[config.mk]
export PLATFORM = ihp-sg13g2
export DESIGN_NAME = uart_imem_loader
export DESIGN_NICKNAME = d
export VERILOG_FILES = /design/src/rtl/uart_imem_loader.sv
export SDC_FILE = /design/constraint.sdc
export NUM_CORES = 1
export LEC_CHECK = 0
export BUFFER_PORTS_ARGS = -buffer_cell sg13g2_buf_2
export CAP_MARGIN = 10
export CORE_ASPECT_RATIO = 2
export CORE_UTILIZATION = 40
export CTS_CLUSTER_DIAMETER = 60
export CTS_CLUSTER_SIZE = 5
export DETAILED_ROUTE_END_ITERATION = 8
export PLACE_DENSITY_LB_ADDON = 0.05
export SLEW_MARGIN = 20
export SYNTH_ARGS = -nofsm -noshare
export SYNTH_HDL_FRONTEND = slang
export SYNTH_SLANG_ARGS = --single-unit
export TNS_END_PERCENT = 100
[constraint.sdc]
create_clock -name clk -period 1.87 [get_ports clk]
set_input_delay 0.374 -clock clk [delete_from_list [all_inputs] [get_ports clk]]
set_output_delay 0.374 -clock clk [all_outputs]
set_load 0.005 [all_outputs]
[src/rtl/uart_imem_loader.sv]
// Boot loader: receives a length-prefixed program image over UART 8N1 and writes it
// word by word into instruction memory, then releases the PC.
module uart_imem_loader #(
    parameter int width        = 32,
    parameter int depth        = 1024,
    parameter int CLKS_PER_BIT = 868
) (
    input  logic             clk,
    input  logic             reset,
    input  logic             rx,
    output logic             imem_we,
    output logic [width-1:0] imem_addr,
    output logic [width-1:0] imem_wdata,
    output logic             enable_pc,
    output logic             busy,
    output logic             frame_err,
    output logic             overflow
);

    localparam int CW = $clog2(CLKS_PER_BIT);
    localparam logic [CW-1:0]    FULL_M1 = CW'(CLKS_PER_BIT - 1);
    localparam logic [CW-1:0]    HALF_M1 = CW'(CLKS_PER_BIT / 2 - 1);
    localparam logic [width-1:0] DEPTH_W = width'(depth);

    typedef enum logic [1:0] {RX_IDLE, RX_START, RX_DATA, RX_STOP} rxState_t;
    typedef enum logic [1:0] {LD_HDR, LD_LOAD, LD_DONE} ldState_t;

    rxState_t         rxState_q, rxState_d;
    ldState_t         ldState_q, ldState_d;
    logic             rxMeta_q, rxSync_q, rxPrev_q;
    logic [CW-1:0]    clkCnt_q, clkCnt_d;
    logic [2:0]       bitCnt_q, bitCnt_d;
    logic [7:0]       shift_q, shift_d;
    logic [1:0]       lane_q, lane_d;
    logic [width-1:0] word_q, word_d, accWord;
    logic [width-1:0] count_q, count_d;
    logic [width-1:0] wordIdx_q, wordIdx_d;
    logic [width-1:0] addr_d, wdata_d;
    logic             we_d, enable_d, busy_d, ferr_d, ovf_d;
    logic             byteValid, startOk, stopBad;

    always_ff @(posedge clk or negedge reset) begin
        if (!reset) begin
            rxMeta_q   <= 1'b1;
            rxSync_q   <= 1'b1;
            rxPrev_q   <= 1'b1;
            rxState_q  <= RX_IDLE;
            ldState_q  <= LD_HDR;
            clkCnt_q   <= '0;
            bitCnt_q   <= '0;
            shift_q    <= '0;
            lane_q     <= '0;
            word_q     <= '0;
            count_q    <= '0;
            wordIdx_q  <= '0;
            imem_we    <= 1'b0;
            imem_addr  <= '0;
            imem_wdata <= '0;
            enable_pc  <= 1'b0;
            busy       <= 1'b0;
            frame_err  <= 1'b0;
            overflow   <= 1'b0;
        end else begin
            rxMeta_q   <= rx;
            rxSync_q   <= rxMeta_q;
            rxPrev_q   <= rxSync_q;
            rxState_q  <= rxState_d;
            ldState_q  <= ldState_d;
            clkCnt_q   <= clkCnt_d;
            bitCnt_q   <= bitCnt_d;
            shift_q    <= shift_d;
            lane_q     <= lane_d;
            word_q     <= word_d;
            count_q    <= count_d;
            wordIdx_q  <= wordIdx_d;
            imem_we    <= we_d;
            imem_addr  <= addr_d;
            imem_wdata <= wdata_d;
            enable_pc  <= enable_d;
            busy       <= busy_d;
            frame_err  <= ferr_d;
            overflow   <= ovf_d;
        end
    end

    // Edge-triggered start detection keeps a low stop bit from re-arming the receiver.
    always_comb begin
        rxState_d = rxState_q;
        clkCnt_d  = clkCnt_q;
        bitCnt_d  = bitCnt_q;
        shift_d   = shift_q;
        byteValid = 1'b0;
        startOk   = 1'b0;
        stopBad   = 1'b0;
        case (rxState_q)
            RX_IDLE: begin
                if (rxPrev_q && !rxSync_q) begin
                    rxState_d = RX_START;
                    clkCnt_d  = '0;
                    bitCnt_d  = '0;
                end
            end
            RX_START: begin
                if (clkCnt_q == HALF_M1) begin
                    clkCnt_d = '0;
                    if (!rxSync_q) begin
                        startOk   = 1'b1;
                        rxState_d = RX_DATA;
                    end else begin
                        rxState_d = RX_IDLE;
                    end
                end else begin
                    clkCnt_d = clkCnt_q + 1'b1;
                end
            end
            RX_DATA: begin
                if (clkCnt_q == FULL_M1) begin
                    clkCnt_d = '0;
                    shift_d  = {rxSync_q, shift_q[7:1]};
                    bitCnt_d = bitCnt_q + 1'b1;
                    if (bitCnt_q == 3'd7) rxState_d = RX_STOP;
                end else begin
                    clkCnt_d = clkCnt_q + 1'b1;
                end
            end
            RX_STOP: begin
                if (clkCnt_q == FULL_M1) begin
                    clkCnt_d  = '0;
                    rxState_d = RX_IDLE;
                    if (rxSync_q) byteValid = 1'b1;
                    else          stopBad   = 1'b1;
                end else begin
                    clkCnt_d = clkCnt_q + 1'b1;
                end
            end
            default: rxState_d = RX_IDLE;
        endcase
    end

    always_comb begin
        ldState_d = ldState_q;
        lane_d    = lane_q;
        word_d    = word_q;
        count_d   = count_q;
        wordIdx_d = wordIdx_q;
        we_d      = 1'b0;
        addr_d    = imem_addr;
        wdata_d   = imem_wdata;
        ovf_d     = overflow;
        enable_d  = enable_pc | (ldState_q == LD_DONE);
        busy_d    = (ldState_q == LD_DONE) ? 1'b0 : (busy | startOk);
        ferr_d    = frame_err | (stopBad && (ldState_q != LD_DONE));
        accWord   = word_q;
        accWord[{lane_q, 3'b000} +: 8] = shift_q;

        if (byteValid && (ldState_q != LD_DONE)) begin
            word_d = accWord;
            lane_d = lane_q + 1'b1;
            if (lane_q == 2'd3) begin
                if (ldState_q == LD_HDR) begin
                    count_d   = accWord;
                    wordIdx_d = '0;
                    if (accWord == '0) begin
                        ldState_d = LD_DONE;
                    end else begin
                        ldState_d = LD_LOAD;
                        if (accWord > DEPTH_W) ovf_d = 1'b1;
                    end
                end else begin
                    // Words past the memory end are consumed so the stream stays aligned.
                    if (wordIdx_q < DEPTH_W) begin
                        we_d    = 1'b1;
                        addr_d  = {wordIdx_q[width-3:0], 2'b00};
                        wdata_d = accWord;
                    end
                    wordIdx_d = wordIdx_q + 1'b1;
                    if (wordIdx_q == count_q - 1'b1) ldState_d = LD_DONE;
                end
            end
        end
    end

endmodule

==> qor_table.md, run 1 <==
| Result | This run | Unit |
|---|---|---|
| Tcrit/Tclk final | 94.2 | % |
| Count of different cell masters after synthesis | 33 | - |
| Startpoint kind of the worst setup timing path | flop | - |
| Maximum fanout count along the critical path | 6 | - |
| Library cell used as clock root buffer | buf_16 | - |
| Number of max-slew violations in the final report | 0 | - |
| Setup skew after layout | 0.0166 | ns |
| Highest attainable clock frequency | 568 | MHz |
| Final setup violation count | 0 | - |
| Tightest Hold Check Type | in -> reg | - |
| Count of state elements after synthesis | 193 | - |
| Die height | 333 | um |
| Most used cells in the layout excluding fill and tap cells | 189 x dfrbpq_1, 148 x mux2_1, 123 x buf_1 | - |
| Outcome | finished, violations left | - |
| Reported leakage power | 1560 | nW |
| Area enclosed by the die boundary | 61300 | um^2 |
| Via count of the first global-routing pass | 7435 | - |
| Total iterations of the first detailed-routing run | 5 | - |
| Number of buffers on the longest clock path | 3 | - |
| Number of max-fanout violations in the final report | 1 | - |
| Well-tap cell count | 0 | - |
| Commonest register cell after synthesis | dfrbpq_1 | - |
| Shortest clock period the worst path allows after layout | 1.76 | ns |
| N_diodes | 0 | - |
| Detailed placer's ending HPWL | 29.5 | mm |
| Wire length of the first global-routing pass | 56.0 | mm |
| ANT nets after route | 0 | - |
| Number of warnings issued by yosys | 1 | - |
| Synth area leaders | dfrbpq_1 53%, mux2_1 15%, buf_1 2.9% | - |
| Pin count of the biggest net entering global routing | 17 | - |
| Total area of multi-input combinational cells | 7570 | um^2 |
| Worst-path cell with the longest stage delay | and4_1 | - |
| Delay of the slowest cell on the worst path | 0.24 | ns |
| Violations in the final reports | max-fanout violations | - |
| Beginning of the worst hold path | rx | - |
| Post-route DRC violation count | 0 | - |
| Worst setup path startpoint | count_q[10]$_DFFE_PN0P_ | - |
| Number of buffers inserted by port buffering | 69 | - |
| NumNets Final | 1128 | - |
| Power density cells | 528 | nW/um^2 |
| Mapped Cells | 928 | - |
| Fillcell total | 2459 | - |
| Seq/Total Area, Yosys | 53.2 | % |
| Aggregate routed wire length | 37.1 | mm |
| Placed cell count | 1062 | - |
| Iter 0 DRT Violations | 509 | - |
| Number of max-capacitance violations reported | 0 | - |
| Commonest non-fill, non-tap cell in the layout | dfrbpq_1 | - |
| Final hold violation count | 0 | - |
| All-Layer GR Usage | 8.27 | % |
| Clk slew on worst S/H paths | 0.02 | ns |
| Fraction of synthesized cell area taken by the top area cell type | 53.2 | % |
| Number of buffers created by CTS | 49 | - |
| Critical path, cell by cell | nor4_2 -> buf_1 -> and4_1 -> nand3_1 -> buf_4 -> mux2_1 -> a22oi_1 -> buf_2 -> a22oi_1 -> a22oi_1 -> nand2b_1 | - |
| Cell Area, Synth | 17800 | um^2 |
| Max VDD drop | 0.0139 | V |
| Area of all sequential standard cells | 9460 | um^2 |
| CTS sink cnt | 193 | - |
| Core Util, Final | 48.9 | % |
| Unrepaired setup endpoints after global routing | true | - |
| Arrival time of data at the critical path endpoint | 1.93 | ns |
| Core Region | 43900 | um^2 |
| Starting Density | 40.5 | % |
| Last weighted congestion value of the routability-driven placer | 0.521 | - |
| Crit path required time | 2.04 | ns |
| Final Instance Count excl. Fillers | 1124 | - |
| Overall overflow remaining after global route | 0 | - |
| Worst reg2reg path startpoint | count_q[10]$_DFFE_PN0P_ | - |
| Antenna violations before repair | 0 | - |
| CTS tree | done | - |
| Capturing element type of the critical path | flop | - |
| Relative area change from synthesis to final layout | 20.5 | % |
| I/O pin count | 72 | - |
| Via Count | 7392 | - |
| Clock latency on the worst-skew pair | 0.30 | ns |
| Measured slew at the worst slew-check pin | 0.440 | ns |
| Routed wire per std cell | 33.0 | um |
| Worst slew margin | 82.4 | % |
| Maximum level of the CTS H-tree | 5 | - |
| Post-synthesis average cell area | 19.2 | um^2 |
| Row cnt | 78 | - |
| Ratio of routed vias to standard cells | 6.58 | - |
| Library cell occupying the most area in the post-synthesis netlist | dfrbpq_1 | - |
| Horizontal die dimension | 184 | um |
| Share of post-route cells with drive strength above 1 | 16.1 | % |
| Library cell appearing most often on the critical path | a22oi_1 | - |
| Hold buffer count at CTS | 0 | - |
| Category of the most critical setup path | reg -> reg | - |
## logic make-up (layout without fill, tap and decap cells)
kind of cell / after synthesis / count (layout) / share of synthesized area [%]
xor gates and xnor gates: 61 / 61 / 4.98
muxes: 148 / 148 / 15.1
other: 1 / 2 / 0.0408
AOI/OAI and AO/OA: 78 / 78 / 4.27
buffers and inverters: 110 / 305 / 4.55
DFF: 193 / 193 / 53.2
and+or+nand+nor: 337 / 337 / 17.9
## final cells by class
| class | count | area share [%] |
|---|---|---|
| Multi-Input combinational cell | 624 | 35.3 |
| Clock inverter | 1 | 0.0254 |
| Sequential cell | 193 | 44.1 |
| Timing Repair Buffer | 228 | 9.39 |
| Clock buffer | 49 | 10.4 |
| Tie cell | 2 | 0.0677 |
| Inverter | 27 | 0.694 |
## registers in the layout, summed over array words and instances (netlist names)
register,count
ldState_q,2
imem_we,1
imem_wdata,32
word_q,32
wordIdx_q,32
enable_pc,1
busy,1
shift_q,8
count_q,32
clkCnt_q,10
frame_err,1
rxPrev_q,1
lane_q,2
imem_addr,30
rxMeta_q,1
overflow,1
bitCnt_q,3
rxState_q,2
rxSync_q,1
## power by group
group / internal (W) / switching (W) / total [W]
logic: 0.000119 / 0.000209 / 0.000329
clock network: 0.00380 / 0.00147 / 0.00527
registers: 0.00569 / 0.0000354 / 0.00572
total: 0.00960 / 0.00172 / 0.0113
## synth_stat cells (8+ instances only)
cell type,count
a22oi_1,10
xnor2_1,35
nor4_1,18
nand2b_1,22
a21oi_1,19
and2_1,28
or3_1,16
xor2_1,26
and3_1,8
nand3b_1,11
nand4_1,20
nor3_1,25
nand2_1,57
mux2_1,148
buf_1,71
nor2_1,67
o21ai_1,41
dfrbpq_1,193
nand3_1,20
nor2b_1,19
inv_1,27
## worst paths after layout
| check | endpoint | slack (ns) | cells after the start |
|---|---|---|---|
| worst min register to register | rxSync_q$_DFF_PN1_ | 0.23 | 0 |
| min in group asynchronous | clkCnt_q[6]$_DFFE_PN0P_ | 0.37 | 1 |
| max in group asynchronous | rxPrev_q$_DFF_PN1_ | 0.95 | 3 |
| worst max register to register | ldState_q[1]$_DFFE_PN0P_ | 0.11 | 11 |
| worst max-delay path | ldState_q[1]$_DFFE_PN0P_ | 0.11 | 11 |
| worst min-delay path | rxMeta_q$_DFF_PN1_ | 0.20 | 2 |
## worst max-delay path, delay by kind of cell, from the launching register on
family | cells | cell delay, ns
multiplexers | 1 | 0.12
buffers and inverters | 3 | 0.39
AO/OA/AOI/OAI | 3 | 0.27
flip-flops | 1 | 0.20
AND/OR/NAND/NOR | 4 | 0.63
## metrics by stage
| stage | hold WS, ns | TNS (ns) | instance area (um^2) | power (W) | setup WS (ns) |
|---|---|---|---|---|---|
| floorplan | 0.184 | 0 | 17800 | 0.00593 | 0.187 |
| global placement | 0.227 | -0.939 | 19000 | 0.00605 | -0.0376 |
| detailed placement | 0.224 | -2.32 | 19000 | 0.00607 | -0.0767 |
| CTS | 0.163 | -0.00387 | 21300 | 0.0114 | -0.00387 |
| global route | 0.153 | -0.109 | 21400 | 0.0116 | -0.0527 |
| finish | 0.195 | 0 | 21400 | 0.0113 | 0.109 |
## metal layers
layer | routed length, um | share of wire (%) | global-route usage [%]
Metal3 | 13000 | 35 | 10.2
Metal5 | 12 | 0.032 | 0
Metal4 | 2150 | 5.8 | 0.783
Metal2 | 21900 | 59 | 23.4
## what timing repair did
| action | CTS | global route |
|---|---|---|
| resized for setup | 3 | 18 |
| setup buffers | 1 | 11 |
| hold endpoints to repair | 0 | 0 |
| pin swaps | 1 | 20 |
| endpoints found under the setup margin | 56 | 9 |
(Power assumes the default switching activity.)
==> run 2: changes to the inputs <==
Settings changed: REMOVE_ABC_BUFFERS set to 1.
==> run 2 against run 1 <==
Critical endpoint is now ldState_q[0]$_DFFE_PN0P_. Non-clock buffer count decreased by 3. Largest cell class unchanged. Via count decreased by 1.1%. The run still ends with max-fanout violations unresolved. Total power fell by 0.43%.
==> qor_table.md, run 2 (synthesis gave the netlist of run 1 again) <==
| Result | This run | Unit |
|---|---|---|
| Detailed placer's ending HPWL | 29.5 | mm |
| Pin count of the biggest net entering global routing | 17 | - |
| ANT nets after route | 0 | - |
| Reported leakage power | 1560 | nW |
| Antenna violations before repair | 0 | - |
| Via count of the first global-routing pass | 7557 | - |
| Placed cell count | 1063 | - |
| Arrival time of data at the critical path endpoint | 2.04 | ns |
| Placed standard-cell area | 19000 | um^2 |
| Routed wire per std cell | 32.7 | um |
| Category of the most critical setup path | reg -> reg | - |
| Area enclosed by the die boundary | 61300 | um^2 |
| I/O pin count | 72 | - |
| Violations in the final reports | max-fanout violations | - |
| N_diodes | 0 | - |
| CTS sink cnt | 193 | - |
| Iter 0 DRT Violations | 439 | - |
| Worst Slack Setup Final | 0.0127 | ns |
| Number of buffer and inverter stages on the critical path | 2 | - |
| Final hold violation count | 0 | - |
| Hold buffer count at CTS | 0 | - |
| Unrepaired setup endpoints after global routing | true | - |
| Starting Density | 40.5 | % |
| Tcrit/Tclk final | 99.3 | % |
| Highest attainable clock frequency | 538 | MHz |
| Most used cells in the layout excluding fill and tap cells | 192 x dfrbpq_1, 148 x mux2_1, 119 x buf_1 | - |
| Commonest non-fill, non-tap cell in the layout | dfrbpq_1 | - |
| Max VDD drop | 0.00824 | V |
| Number of max-capacitance violations reported | 0 | - |
| Pre-CTS worst setup slack | -0.0791 | ns |
| Shortest clock period the worst path allows after layout | 1.86 | ns |
| Area of all sequential standard cells | 9460 | um^2 |
| NumNets Final | 1125 | - |
| Final setup violation count | 0 | - |
| Capturing element type of the critical path | flop | - |
| Number of buffers inserted by port buffering | 69 | - |
| Post-route DRC violation count | 0 | - |
| Tightest Hold Check Type | in -> reg | - |
| Die height | 333 | um |
| Number of max-fanout violations in the final report | 1 | - |
| Maximum level of the CTS H-tree | 5 | - |
| Wire length of the first global-routing pass | 55.7 | mm |
| Final instance area | 21400 | um^2 |
| Last weighted congestion value of the routability-driven placer | 0.486 | - |
| Core Util, Final | 48.7 | % |
| All-Layer GR Usage | 8.15 | % |
| Total iterations of the first detailed-routing run | 4 | - |
| Number of buffers on the longest clock path | 3 | - |
| Number of buffers created by CTS | 49 | - |
| Outcome | finished, violations left | - |
| Number of max-slew violations in the final report | 0 | - |
| Ratio of routed vias to standard cells | 6.52 | - |
| CTS tree | done | - |
| Horizontal die dimension | 184 | um |
| Dominant delay contributor by cell family on the critical path | simple AND/OR/NAND/NOR gates | - |
| Maximum fanout count along the critical path | 4 | - |
| Startpoint kind of the worst setup timing path | flop | - |
| Relative area change from synthesis to final layout | 20.1 | % |
| Crit path required time | 2.06 | ns |
| Delay of the slowest cell on the worst path | 0.26 | ns |
| Core Region | 43900 | um^2 |
| Power density cells | 528 | nW/um^2 |
| Well-tap cell count | 0 | - |
| Library cell used as clock root buffer | buf_16 | - |
| Worst-path cell with the longest stage delay | nor4_1 | - |
| Final Instance Count excl. Fillers | 1121 | - |
| Overall overflow remaining after global route | 0 | - |
| Setup skew after layout | 0.0194 | ns |
| Total area of multi-input combinational cells | 7540 | um^2 |
| Worst slew margin | 83.9 | % |
| Overall power consumption | 0.0113 | W |
| Critical path, cell by cell | nor4_1 -> nand4_1 -> buf_1 -> nor4_2 -> nand2b_1 -> a221oi_1 -> and4_2 -> buf_1 -> a21oi_2 -> nand2b_1 | - |
| Clk slew on worst S/H paths | 0.02 | ns |
| Aggregate routed wire length | 36.7 | mm |
| Fillcell total | 2456 | - |
| Clock latency on the worst-skew pair | 0.30 | ns |
| Share of post-route cells with drive strength above 1 | 15.4 | % |
| Row cnt | 78 | - |
| Measured slew at the worst slew-check pin | 0.403 | ns |
| Via Count | 7309 | - |
run 2: changes by cell type in the layout (fill, tap and decap cells not counted), moves of 3 or more:
| cell | before | now |
|---|---|---|
| dfrbpq_1 | 189 | 192 |
| buf_1 | 123 | 119 |
| nor3_1 | 21 | 24 |
| buf_4 | 12 | 8 |
| nor3_2 | 8 | 5 |
| dfrbpq_2 | 4 | 1 |
| buf_2 | 86 | 90 |
run 2: metal layers:
metal,track usage [%],part of all wire [%],wire length [um],up-vias
Metal5,0,0,0,-
Metal4,0.726,4.9,1790,0
Metal3,10.1,35,12700,196
Metal2,23.1,60,22200,3378
Metal1,-,-,-,3735
run 2: cell type report:
class | count | share of cell area, %
flip-flops and latches | 193 | 44.3
multi-input cells | 624 | 35.3
clock buffers | 49 | 10.4
repair buffers | 225 | 9.29
inverters | 27 | 0.688
tie cells | 2 | 0.0679
clock inverters | 1 | 0.0255
run 2: metrics by stage:
step | hold slack, ns | TNS, ns
2_1_floorplan | 0.184 | -131.88
3_3_place_gp | 0.230 | -0.0276
3_5_place_dp | 0.229 | -0.143
4_1_cts | 0.146 | 0
5_1_grt | 0.168 | -0.158
6_report | 0.194 | 0
run 2: path summary, 6_finish.rpt:
path / slack [ns] / endpoint / start / depth (start not counted)
max: 0.01 / ldState_q[0]$_DFFE_PN0P_ / count_q[22]$_DFFE_PN0P_ / 10
min: 0.19 / rxMeta_q$_DFF_PN1_ / rx / 2
max reg2reg: 0.01 / ldState_q[0]$_DFFE_PN0P_ / count_q[22]$_DFFE_PN0P_ / 10
min reg2reg: 0.23 / rxSync_q$_DFF_PN1_ / rxMeta_q$_DFF_PN1_ / 0
max in group asynchronous: 0.94 / count_q[6]$_DFFE_PN0P_ / reset / 3
min in group asynchronous: 0.36 / imem_wdata[6]$_DFFE_PN0P_ / reset / 1
run 2: repair_timing:
action | in CTS | in global routing
setup buffers | 1 | 7
resized for setup | 1 | 13
pin swaps | 4 | 10
setup endpoints to repair | 2 | 6
cloned | 0 | 0
run 2: power by group:
part | switching [W] | internal (W) | total, W
registers | 0.0000401 | 0.00569 | 0.00573
clock network | 0.00146 | 0.00379 | 0.00526
logic | 0.000186 | 0.000101 | 0.000287
